===== config.mk =====
export PLATFORM = ihp-sg13g2
export DESIGN_NAME = pipe_ctrl
export DESIGN_NICKNAME = d
export VERILOG_FILES = /design/src/rtl/pipe_ctrl_pkg.sv /design/src/rtl/pipe_perf_cnt.sv /design/src/rtl/pipe_ctrl.sv
export SDC_FILE = /design/constraint.sdc
export NUM_CORES = 1
export LEC_CHECK = 0
export BUFFER_PORTS_ARGS = -buffer_cell sg13g2_buf_2
export CAP_MARGIN = 20
export CORE_MARGIN = 24
export CORE_UTILIZATION = 38
export DETAILED_ROUTE_END_ITERATION = 10
export GPL_TIMING_DRIVEN = 1
export PLACE_DENSITY = 0.87
export SKIP_LAST_GASP = 1
export SLEW_MARGIN = 20
export SYNTH_ARGS = -nofsm -noshare
export SYNTH_HDL_FRONTEND = slang
export SYNTH_HIERARCHICAL = 1
export SYNTH_SLANG_ARGS = --single-unit

===== constraint.sdc =====
create_clock -name clk -period 1.6 [get_ports clk]
set_input_delay 0.32 -clock clk [delete_from_list [all_inputs] [get_ports clk]]
set_output_delay 0.32 -clock clk [all_outputs]
set_load 0.05 [all_outputs]

===== src/rtl/pipe_ctrl_pkg.sv =====
// Shared types and default geometry for the pipeline controller.
package pipe_ctrl_pkg;

    typedef enum logic {
        RUN    = 1'b0,
        SQUASH = 1'b1
    } pipe_state_t;

    localparam int STAGES_DEF     = 5;
    localparam int EXC_STAGE_DEF  = 3;
    localparam int SQUASH_CYC_DEF = 1;
    localparam int SQ_CNT_W       = 2;

    function automatic int min_int(input int a, input int b);
        return (a < b) ? a : b;
    endfunction

endpackage


===== src/rtl/pipe_perf_cnt.sv =====
// Wrapping stall/flush/retire event counters; compiled only when PIPE_CTRL_PERF_EN is defined.
`ifdef PIPE_CTRL_PERF_EN
module pipe_perf_cnt #(
    parameter int CNT_W = 32
) (
    input  logic             clk,
    input  logic             rst,
    input  logic             i_inc_stall,
    input  logic             i_inc_flush,
    input  logic             i_inc_retire,
    output logic [CNT_W-1:0] o_stall_cnt,
    output logic [CNT_W-1:0] o_flush_cnt,
    output logic [CNT_W-1:0] o_retire_cnt
);

    logic [CNT_W-1:0] r_stall_cnt;
    logic [CNT_W-1:0] r_flush_cnt;
    logic [CNT_W-1:0] r_retire_cnt;

    always_ff @(posedge clk) begin
        if (rst) begin
            r_stall_cnt  <= '0;
            r_flush_cnt  <= '0;
            r_retire_cnt <= '0;
        end else begin
            if (i_inc_stall)  r_stall_cnt  <= r_stall_cnt + 1'b1;
            if (i_inc_flush)  r_flush_cnt  <= r_flush_cnt + 1'b1;
            if (i_inc_retire) r_retire_cnt <= r_retire_cnt + 1'b1;
        end
    end

    assign o_stall_cnt  = r_stall_cnt;
    assign o_flush_cnt  = r_flush_cnt;
    assign o_retire_cnt = r_retire_cnt;

endmodule
`endif


===== src/rtl/pipe_ctrl.sv =====
// In-order pipeline stall/flush/exception controller.
// Define PIPE_CTRL_PERF_EN to build the performance counters; otherwise perf outputs tie to 0.
module pipe_ctrl
    import pipe_ctrl_pkg::*;
#(
    parameter int STAGES     = STAGES_DEF,
    parameter int EXC_STAGE  = EXC_STAGE_DEF,
    parameter int SQUASH_CYC = SQUASH_CYC_DEF,
    parameter int CNT_W      = 32
) (
    input  logic              clk,
    input  logic              rst,
    input  logic              fetch_valid,
    input  logic [STAGES-1:0] stall_req,
    input  logic              except,
    output logic [STAGES-1:0] stage_stall,
    output logic [STAGES-1:0] stage_flush,
    output logic [STAGES-1:0] stage_valid,
    output logic              retire,
    output logic [CNT_W-1:0]  perf_stall,
    output logic [CNT_W-1:0]  perf_flush,
    output logic [CNT_W-1:0]  perf_retire
);

    localparam int FLUSH_TOP = min_int(EXC_STAGE + 1, STAGES - 1);

    pipe_state_t         r_state;
    logic [SQ_CNT_W-1:0] r_sq_cnt;
    logic [STAGES-1:0]   r_valid;

    logic [STAGES-1:0]   w_suffix;
    logic [STAGES-1:0]   w_stall;
    logic [STAGES-1:0]   w_flush;
    logic [STAGES-1:0]   w_prev;
    logic                w_blocked;
    logic                w_accept;
    logic                w_retire;

    // A stalled stage backs up every stage in front of it.
    always_comb begin
        logic acc;
        acc      = 1'b0;
        w_suffix = '0;
        for (int i = STAGES - 1; i >= 0; i--) begin
            acc         = acc | stall_req[i];
            w_suffix[i] = acc;
        end
    end

    assign w_blocked = w_suffix[EXC_STAGE+1];
    assign w_accept  = (r_state == RUN) && except && !w_blocked;

    always_comb begin
        w_stall = w_suffix;
        w_flush = '0;
        if (w_accept) begin
            for (int i = 0; i <= FLUSH_TOP; i++) w_stall[i] = 1'b0;
        end
        for (int i = 1; i < STAGES; i++) w_flush[i] = w_stall[i-1] & ~w_stall[i];
        if (w_accept) begin
            for (int i = 0; i <= FLUSH_TOP; i++) w_flush[i] = 1'b1;
        end
        if (r_state == SQUASH) w_flush[1] = 1'b1;
        if (rst) begin
            w_stall = '0;
            w_flush = '1;
        end
    end

    assign w_prev = {r_valid[STAGES-2:0], fetch_valid};

    generate
        for (genvar gi = 0; gi < STAGES; gi++) begin : g_valid
            always_ff @(posedge clk) begin
                if (rst || w_flush[gi]) begin
                    r_valid[gi] <= 1'b0;
                end else if (!w_stall[gi]) begin
                    r_valid[gi] <= w_prev[gi];
                end
            end
        end
    endgenerate

    always_ff @(posedge clk) begin
        if (rst) begin
            r_state  <= RUN;
            r_sq_cnt <= '0;
        end else begin
            case (r_state)
                RUN: begin
                    if (w_accept) begin
                        r_state  <= SQUASH;
                        r_sq_cnt <= SQ_CNT_W'(SQUASH_CYC - 1);
                    end
                end
                SQUASH: begin
                    if (r_sq_cnt == '0) r_state <= RUN;
                    else                r_sq_cnt <= r_sq_cnt - 1'b1;
                end
                default: r_state <= RUN;
            endcase
        end
    end

    assign w_retire    = r_valid[STAGES-1] & ~stall_req[STAGES-1] & ~w_flush[STAGES-1];
    assign retire      = w_retire;
    assign stage_stall = w_stall;
    assign stage_flush = w_flush;
    assign stage_valid = r_valid;

`ifdef PIPE_CTRL_PERF_EN
    pipe_perf_cnt #(
        .CNT_W (CNT_W)
    ) u_perf (
        .clk          (clk),
        .rst          (rst),
        .i_inc_stall  (w_stall[0]),
        .i_inc_flush  (w_accept),
        .i_inc_retire (w_retire),
        .o_stall_cnt  (perf_stall),
        .o_flush_cnt  (perf_flush),
        .o_retire_cnt (perf_retire)
    );
`else
    assign perf_stall  = '0;
    assign perf_flush  = '0;
    assign perf_retire = '0;
`endif

endmodule


After elaboration in Yosys (flattened, before gate mapping)
Index checks and enable logic that the tools add are counted.
{ "word_totals": {"word_cells": 48, "in_bits": 9, "regBits": 8, "out_inout_bits": 112} }
{ "op_classes": {"eq_ne": 2, "muxes": 11, "n_bitwise": 17, "n_reduce_logical": 10, "addsub": 1} }
{ "op_table": {"columns": ["cell", "count"], "rows": [
  ["5-bit 2-to-1 mux", 4],
  ["1-bit inverter", 7],
  ["1-bit AND", 6],
  ["1-bit logical OR", 5],
  ["2-bit 2-to-1 mux", 2],
  ["2-bit != test, second input constant", 2],
  ["1-bit OR", 4],
  ["2-bit one-hot mux with 2 select lines", 1],
  ["1-bit 2-to-1 mux", 3],
  ["1-bit logical AND", 2],
  ["2-bit zero test", 1],
  ["1-bit one-hot mux with 2 select lines", 1],
  ["2-bit AND reduction", 1],
  ["2-bit by 1-bit subtractor with 2-bit output, second input constant", 1],
  ["1-bit zero test", 1]
]} }

Logic depth before layout (Yosys ltp)
Gate-level depths: netlist of the first run.
{ "logic_depth": {"depth_word": 12, "ltp_mapped": 5, "depth_no_buf": 5} }

Least setup slack after synthesis of the first run
No wires, ideal clock.
{ "synth_path": {"path_type": "input to output", "start": "in except", "end": "out stage_stall[0]", "cell_stages": 5, "setup_slack_ns": 0.249, "arrival_ns": 1.031, "n_path_buf": 1, "required_ns": 1.280, "path_cell_list": "nor2b_2 > a21oi_2 > inv_1 > buf_4 > nor2_1"} }
{ "synth_between": {"elab_chain_cells": 4} }
{ "synth_rtl": {"columns": ["item", "line_no", "text"], "rows": [
  ["start, declared", "pipe_ctrl.sv:15", "input logic except,"],
  ["1-bit logical AND (2 in a row)", "pipe_ctrl.sv:51", "assign w_accept = (r_state == RUN) && except && !w_blocked;"],
  ["5-bit 2-to-1 mux", "pipe_ctrl.sv:56", "if (w_accept) begin"],
  ["5-bit 2-to-1 mux", "pipe_ctrl.sv:64", "if (rst) begin"],
  ["end, declared", "pipe_ctrl.sv:16", "output logic [STAGES-1:0] stage_stall,"]
]} }
Every way passes these cells.

Worst setup path in the final report of the first run
{ "layout_path": {"start": "in stall_req[4]", "end": "out stage_stall[0]"} }
{ "layout_between": {"elab_chain_cells": 6, "word_cells_on_any_way": 8, "classes_between": "2 x mux; 4 x bitwise; 2 x reduce/logical"} }
{ "layout_rtl": {"columns": ["item", "line_no", "text"], "rows": [
  ["start, declared", "pipe_ctrl.sv:14", "input logic [STAGES-1:0] stall_req,"],
  ["1-bit OR (4 in a row)", "pipe_ctrl.sv:45", "acc = acc | stall_req[i];"],
  ["5-bit 2-to-1 mux (*)", "pipe_ctrl.sv:56", null],
  ["5-bit 2-to-1 mux (*)", "pipe_ctrl.sv:64", null]
]} }
Mark *: on every way between the ends. The rest lies on a longest branch, timed or not.

==> results.yml, run 1 <==
die:
  num_rows: 16
  fp.dieW_um: 112
  start_util_pct: 40.3
  die_area_um2: 12500
  n_tap_cell: 0
  die_h_um: 112
  core_region_area_um2: 3860
  ioPinCount: 121
setup_path:
  critPathSlowestCell: "buf_2"
  crit_chain: "buf_2 -> nor2b_2 -> a21oi_2 -> inv_1 -> buf_1 -> nor2_1 -> buf_2"
  crit_path_end_kind: "output port"
  crit_top_cell: "buf_2"
  crit_type: "input port to output port"
  cp.buffers_inverters: 4
  slowest_delay_ns: 0.15
  cp-start-kind: "input port"
  crit_path_max_fanout: 8
  cp_num_cells: 7
  ff2ff_path_depth: 6
  cpLargestDelayFamily: "buffers and inverters"
  worst-endpoint-arrival_ns: 1.10
  required_ns: 1.28
  r2r_slack_ns: 0.65
final_layout:
  ff_latch_area_um2: 392
  syn_to_final_growth_pct: 17.2
  final_cells: 185
  nFillCells: 251
  multi_input_area_um2: 401
  antenna_cells: 0
  final_util_pct: 47.2
  final_cell_area_um2: 1820
  drive_gt1_share_pct: 16.2
  final_nets: 196
global_route:
  grt_pass1_vias: 685
  antenna_found_initial: 0
  grt_max_degree: 9
  grt_first_pass_wirelength_um: 6520
  grt_use_total_pct: 5.25
  grt_overflow: 0
pwr:
  p_total_mw: 0.667
  peakVddDrop_v: 0.00230
  power_leakage_nw: 129
  p_per_area_nw_per_um2: 366
routing:
  drt-metal2-wl_um: 2440
  dr_total_vias: 624
  ant_nets: 0
  wire_per_inst_um: 27.1
  totalWireLength_um: 5010
  first_pass_iters: 3
  drtIter0Drc: 111
  top_layer_used: "Metal4"
  route.metal4.wl_um: 16
  via_per_inst: 3.37
  wl_metal3_um: 2550
  drc: 0
clock_network:
  clock_latency_ns: 0.15
  cts_sinks: 8
  cts_hold_buf: 0
  htree_levels: 1
  numCtsBuffers: 3
  clk_pin_slew_ns: 0.05
  cts.repair.resized: 0
  cts-root-buf: "buf_2"
  clk_path_buf_depth: 2
  cts_tree: "built"
  cts_setup_buffers: 0
placed_design:
  dpl_cell_area_um2: 1790
  dp_hpwl_um: 4700
  io_buffers: 24
  place_congestion: 0.587
  post-place-ws_ns: 0.188
  dp.cells: 182
sta:
  skew_ns: 0.000452
  fin_tns_setup_ns: 0
  setup_ws_ns: 0.184
  slew_headroom_pct: 91.5
  fmax_ghz: 0.706
  fin_hold_ws_ns: 0.303
  min_period_over_period_pct: 88.5
  worst_pin_slew_ns: 0.212
  report.final.setup_viol: 0
  finalCriticalPeriod_ns: 1.42
  rsz0062_at_grt: "false"
  final_hold_viol_count: 0
  maxSlewViolCount: 0
  drv_fanout: 0
synthesis:
  avgSynthCellArea_um2: 10.2
  synth_compound_area_share_pct: 10.0
  netlist_area_um2: 1550
  synthMuxAreaShare_pct: 0
  synth_xor_area_share_pct: 0
  syn_inst: 153
  ys_seq_area_share_pct: 25.2
  synth_comb_area_leader: "buffers and inverters"
  yosys.area_share.simple_pct: 15.8
  yosysWarnings: 3
  ys_types: 23
  synth-seq-cells: 8
job:
  drv_cap: 0
min_path:
  hold_depth: 1
  hold_class: "flip-flop to flip-flop"
status:
  status: "complete, no violations"
==> layout make-up <==
cell class,instances,area share (%)
multi-input combinational,41,22.0
inverter,4,1.20
tie,104,41.4
timing repair buffer,25,12.4
sequential,8,21.5
clock buffer,3,1.49
==> per-layer routing <==
metal / up-vias / GRT usage (%)
Metal5: - / 0
Metal4: 0 / 0
Metal3: 2 / 9.13
Metal2: 271 / 12.2
Metal1: 351 / -
==> registers in the layout, summed over array words and instances, names as in the netlist <==
register     flops
stage_valid      5
r_sq_cnt         2
r_state          1
==> cells by family after synthesis <==
| kind of cell | after synthesis |
|---|---|
| AOI/OAI and AO/OA | 15 |
| buffers and inverters | 102 |
| DFF | 8 |
| other | 2 |
| and+or+nand+nor | 26 |
==> synthesized netlist by cell type (all sizes together) <==
| cell type | count | share of area, % |
|---|---|---|
| buf | 98 | 47 |
| a21oi | 5 | 3.3 |
| nor3 | 3 | 1.8 |
| or4 | 1 | 0.93 |
| a21o | 3 | 2.5 |
| nand3b | 2 | 1.6 |
| tielo | 1 | 0.47 |
| tiehi | 1 | 0.47 |
| o21ai | 5 | 2.9 |
| nand2 | 2 | 0.93 |
| nand2b | 2 | 1.2 |
| nand4 | 1 | 0.70 |
| inv | 4 | 1.4 |
| dfrbpq | 8 | 25 |
| and3 | 2 | 1.6 |
| and2 | 1 | 0.58 |
| a22oi | 2 | 1.4 |
| nor2 | 9 | 4.4 |
| nor2b | 3 | 2.0 |
==> layout by cell type (no fill, tap or decap), drive strengths merged, types with 2 or more instances in the layout <==
cell,n
tielo,96
buf,28
nor2,9
dfrbpq,8
tiehi,8
o21ai,5
a21oi,5
inv,4
nor3,3
a21o,3
nor2b,3
and3,2
nand2b,2
a22oi,2
nand2,2
nand3b,2
==> final timing paths <==
| kind | from | to |
|---|---|---|
| setup / recovery | stall_req[4] | stage_stall[0] |
| hold / removal | r_sq_cnt[1] | r_sq_cnt[1] |
| setup reg to reg | r_state | stage_valid[1] |
| hold reg to reg | r_sq_cnt[1] | r_sq_cnt[1] |
==> report_power, final <==
group	internal (mW)	switching (mW)	total, mW
logic	0.0244	0.290	0.315
clock network	0.0371	0.0415	0.0787
registers	0.272	0.00154	0.273
total	0.333	0.333	0.667
No activity file was read; power rests on OpenSTA's default activity.
==> run 2: changes to the inputs <==
--- a/config.mk
+++ b/config.mk
@@ -12,6 +12,8 @@
 export DETAILED_ROUTE_END_ITERATION = 10
 export GPL_TIMING_DRIVEN = 1
 export PLACE_DENSITY = 0.87
+export RECOVER_POWER = 50
+export SETUP_SLACK_MARGIN = 0.1
 export SKIP_LAST_GASP = 1
 export SLEW_MARGIN = 20
 export SYNTH_ARGS = -nofsm -noshare
==> run 2 against run 1 <==
Compared with the run above:
- count of clock-buffer cells in the layout stayed put
- via count is 0.80% lower
- register-to-register slack improved by 0.05 ns
- critical path type unchanged
==> results.yml, run 2 (same netlist as run 1, synthesis figures left out) <==
sta:
  fmax_ghz: 0.709
  report.final.setup_viol: 0
  worst_pin_slew_ns: 0.239
  final_hold_viol_count: 0
  drv_fanout: 0
  fin_tns_setup_ns: 0
  min_period_over_period_pct: 88.1
  skew_ns: 0.000442
  finalCriticalPeriod_ns: 1.41
  slew_headroom_pct: 90.5
  rsz0062_at_grt: "false"
  setup_ws_ns: 0.190
  maxSlewViolCount: 0
min_path:
  hold_class: "flip-flop to flip-flop"
final_layout:
  final_cell_area_um2: 1810
  drive_gt1_share_pct: 13.5
  syn_to_final_growth_pct: 16.5
  final_nets: 196
  layout_commonest_cell: "tielo"
  final_cells: 185
  most-common-layout-cells: "tielo (96), buf_2 (22), nor2_1 (8), dfrbpq_1 (8), tiehi (8)"
  final_util_pct: 46.9
  largest_reg_flops: 5
  antenna_cells: 0
pwr:
  power_leakage_nw: 128
  p_per_area_nw_per_um2: 368
  peakVddDrop_v: 0.00230
global_route:
  antenna_found_initial: 0
  grt_use_total_pct: 5.25
  grt_max_degree: 9
  grt_pass1_vias: 685
  grt_first_pass_wirelength_um: 6520
  grt_overflow: 0
clock_network:
  clock_latency_ns: 0.15
  clk_pin_slew_ns: 0.05
  clk_path_buf_depth: 2
  cts_hold_buf: 0
  cts_tree: "built"
  cts-root-buf: "buf_2"
  cts_sinks: 8
  htree_levels: 1
  numCtsBuffers: 3
setup_path:
  crit_path_max_fanout: 8
  required_ns: 1.28
  crit_type: "input port to output port"
  crit_path_end_kind: "output port"
  worst-endpoint-arrival_ns: 1.09
  cp-start-kind: "input port"
status:
  status: "complete, no violations"
die:
  core_region_area_um2: 3860
  num_rows: 16
  die_h_um: 112
  fp.dieW_um: 112
  start_util_pct: 40.3
  n_tap_cell: 0
  ioPinCount: 121
  die_area_um2: 12500
routing:
  totalWireLength_um: 5000
  via_per_inst: 3.35
  dr_total_vias: 619
  ant_nets: 0
  drtIter0Drc: 111
  wire_per_inst_um: 27.0
  drc: 0
  first_pass_iters: 4
placed_design:
  io_buffers: 24
  place_congestion: 0.587
  dp_hpwl_um: 4700
  post-place-ws_ns: 0.188
  dp.cells: 182
  dpl_cell_area_um2: 1790
job:
  drv_cap: 0
run 2: report_power, final:
| group | switching (mW) | internal [mW] |
|---|---|---|
| Clock | 0.0416 | 0.0371 |
| Sequential | 0.00153 | 0.272 |
| Combinational | 0.290 | 0.0241 |
| Total | 0.333 | 0.333 |
run 2: layer usage:
metal	wire, um	global-route usage (%)
Metal2	2430	12.2
Metal3	2550	9.13
Metal4	20	0
Metal5	0	0
run 2: repair_timing:
item | CTS | global route
setup buffers | 0 | 0
setup endpoints to repair | 0 | 1
resized for setup | 0 | 1
run 2: layout make-up:
class / instances / area [um^2]
repair buffers: 25 / 216
flip-flops and latches: 8 / 392
inverters: 4 / 23.6
clock buffers: 3 / 27.2
tie cells: 104 / 755
fillers: 258 / 2050
multi-input cells: 41 / 397
run 2: path summary, 6_finish.rpt:
| kind | end | startpoint | depth (start not counted) | slack [ns] |
|---|---|---|---|---|
| setup reg to reg | stage_valid[1] | r_state | 6 | 0.70 |
| hold / removal | r_sq_cnt[1] | r_sq_cnt[1] | 1 | 0.30 |
| hold reg to reg | r_sq_cnt[1] | r_sq_cnt[1] | 1 | 0.30 |
| setup / recovery | stage_stall[0] | stall_req[4] | 7 | 0.19 |
run 2: per-stage QoR:
step	power, mW	hold WS (ns)
floorplan	0.594	0.268
global placement	0.574	0.290
detailed placement	0.575	0.287
CTS	0.653	0.301
global route	0.696	0.319
finish	0.666	0.303
run 2: critical path, cell delays in order:
cell and delay [ns]:
buf_2 0.09, nor2b_1 0.13, a21oi_2 0.14, inv_2 0.09
buf_1 0.13, nor2_1 0.06, buf_2 0.14
==> run 3: changes to the inputs <==
--- a/config.mk
+++ b/config.mk
@@ -5,13 +5,14 @@
 export SDC_FILE = /design/constraint.sdc
 export NUM_CORES = 1
 export LEC_CHECK = 0
+export ABC_AREA = 1
 export BUFFER_PORTS_ARGS = -buffer_cell sg13g2_buf_2
 export CAP_MARGIN = 20
 export CORE_MARGIN = 24
 export CORE_UTILIZATION = 38
 export DETAILED_ROUTE_END_ITERATION = 10
 export GPL_TIMING_DRIVEN = 1
-export PLACE_DENSITY = 0.87
+export PLACE_DENSITY = 0.86
 export RECOVER_POWER = 50
 export SETUP_SLACK_MARGIN = 0.1
 export SKIP_LAST_GASP = 1
==> run 3 against run 2 <==
Compared with the run above:
- first-iteration DRC count shrank 72%
- clock skew is 0.0043 ns higher
- synthesized cell count up 7.8%
- total power grew 4.5%
- combinational power increased by 6.7%
- largest power group unchanged
- worst hold slack got worse by 0.0096 ns
- clock power is 0.9% lower
- critical path depth fell by 2
- global-route usage decreased by 0.20 points
- via count grew 3.4%
==> results.yml, run 3 <==
sta:
  worst_pin_slew_ns: 0.247
  report.final.setup_viol: 0
  final_hold_viol_count: 0
  fin_tns_setup_ns: 0
  min_period_over_period_pct: 87.1
  slew_headroom_pct: 90.1
  rsz0062_at_grt: "false"
  finalCriticalPeriod_ns: 1.39
  fin_hold_ws_ns: 0.293
  fmax_ghz: 0.717
  skew_ns: 0.00476
  drv_fanout: 0
  maxSlewViolCount: 0
pwr:
  p_per_area_nw_per_um2: 377
  power_leakage_nw: 128
  peakVddDrop_v: 0.00150
  p_total_mw: 0.697
die:
  die_area_um2: 12700
  ioPinCount: 121
  num_rows: 16
  core_region_area_um2: 3890
  start_util_pct: 40.7
  die_h_um: 113
  fp.dieW_um: 113
  n_tap_cell: 0
synthesis:
  yosysWarnings: 3
  syn_inst: 165
  synth_most_common_cell: "buf_1"
  synth.cells.most_frequent: "buf_1 (96), inv_1 (12), nor2_1 (12)"
  yosysTopAreaCellShare_pct: 44.0
  synth-seq-cells: 8
  avgSynthCellArea_um2: 9.60
  ys_seq_area_share_pct: 24.7
  netlist_area_um2: 1580
  synthFlopType: "dfrbpq_1"
  synthTopCellsByArea: "buf_1 (44%), dfrbpq_1 (25%), nor2_1 (5.5%)"
  ys_types: 20
  yosys.area.top_type: "buf_1"
routing:
  totalWireLength_um: 4800
  dr_total_vias: 640
  drc: 0
  drtIter0Drc: 31
  wire_per_inst_um: 24.2
  ant_nets: 0
  first_pass_iters: 4
  via_per_inst: 3.23
global_route:
  grt_first_pass_wirelength_um: 6300
  grtUsagemetal2_pct: 11.7
  groute.layer.metal4.usage_pct: 0
  grt_max_degree: 8
  grt_pass1_vias: 699
  grt_overflow: 0
  antenna_found_initial: 0
  grt_use_total_pct: 5.06
  use_metal3_pct: 8.87
  grt.busiest_layer: "Metal2"
job:
  drv_cap: 0
placed_design:
  io_buffers: 24
  place_congestion: 0.586
  dp_hpwl_um: 4540
  dpl_cell_area_um2: 1850
setup_path:
  crit_type: "input port to output port"
  required_ns: 1.28
  worst-endpoint-arrival_ns: 1.07
  cp-start-kind: "input port"
  crit_path_max_fanout: 7
  crit_path_end_kind: "output port"
  cp-startpoint: "rst"
  rr_startpoint: "r_state"
final_layout:
  drive_gt1_share_pct: 12.6
  most-common-layout-cells: "tielo (96), buf_2 (20), inv_1 (14), nor2_1 (12), nand2_1 (9)"
  layout_commonest_cell: "tielo"
  syn_to_final_growth_pct: 16.7
  largest_reg_flops: 5
  final_nets: 209
  antenna_cells: 0
  final_cell_area_um2: 1850
clock_network:
  clk_pin_slew_ns: 0.04
  cts_hold_buf: 0
  cts_sinks: 8
  clk_path_buf_depth: 2
  cts-root-buf: "buf_2"
  cts_tree: "built"
  clock_latency_ns: 0.15
  htree_levels: 1
  numCtsBuffers: 3
  cts_setup_buffers: 0
  cts.repair.resized: 0
min_path:
  hold_path.startpoint: "r_sq_cnt[1]"
  hold_class: "flip-flop to flip-flop"
status:
  status: "complete, no violations"
==> run 3: cell types whose count changed after synthesis, sizes merged, moves of 3 or more <==
cell and delta:
nand2 +7, inv +10, nor3 +5, a21o -3
a21oi -3, nor2 +6
==> run 3: per-layer routing <==
metal	vias to the layer above	wire, um
Metal3	7	2310
Metal4	0	25
Metal5	-	0
Metal2	260	2460
Metal1	373	-
==> run 3: worst paths after layout <==
path / endpoint / slack (ns) / cells past startpoint
worst max-delay path: retire / 0.21 / 5
worst min-delay path: r_sq_cnt[1] / 0.29 / 2
worst max register to register: stage_valid[1] / 0.76 / 6
worst min register to register: r_sq_cnt[1] / 0.29 / 2
==> run 3: worst max-delay path, stage by stage <==
cell	delay, ns
buf_1	0.10
inv_1	0.08
nor2b_1	0.25
and3_1	0.17
buf_2	0.15
==> run 3: layout make-up <==
type,count,area (um^2)
fillers,261,2040
tie cells,104,755
clock buffers,3,27.2
inverters,14,76.2
repair buffers,24,205
flip-flops and latches,8,392
multi-input cells,45,394
==> run 3: power breakdown <==
group | switching, mW | internal [mW]
clock | 0.0409 | 0.0370
sequential | 0.00348 | 0.280
combinational | 0.308 | 0.0273
==> run 3: cell families after synthesis <==
family                 synth area share [%]
buffers and inverters                  49.0
AND/OR/NAND/NOR                        21.2
flip-flops                             24.7
AO/OA/AOI/OAI                          4.12
other                                 0.916
==> run 3: per-stage QoR <==
stage | std cells | setup WS, ns | util (%)
finish | 198 | 0.206 | 47.5
global route | 198 | 0.113 | 47.5
CTS | 198 | 0.289 | 48.1
detailed placement | 195 | 0.288 | 47.4
global placement | 195 | 0.327 | 47.4
floorplan | 267 | 0.279 | -
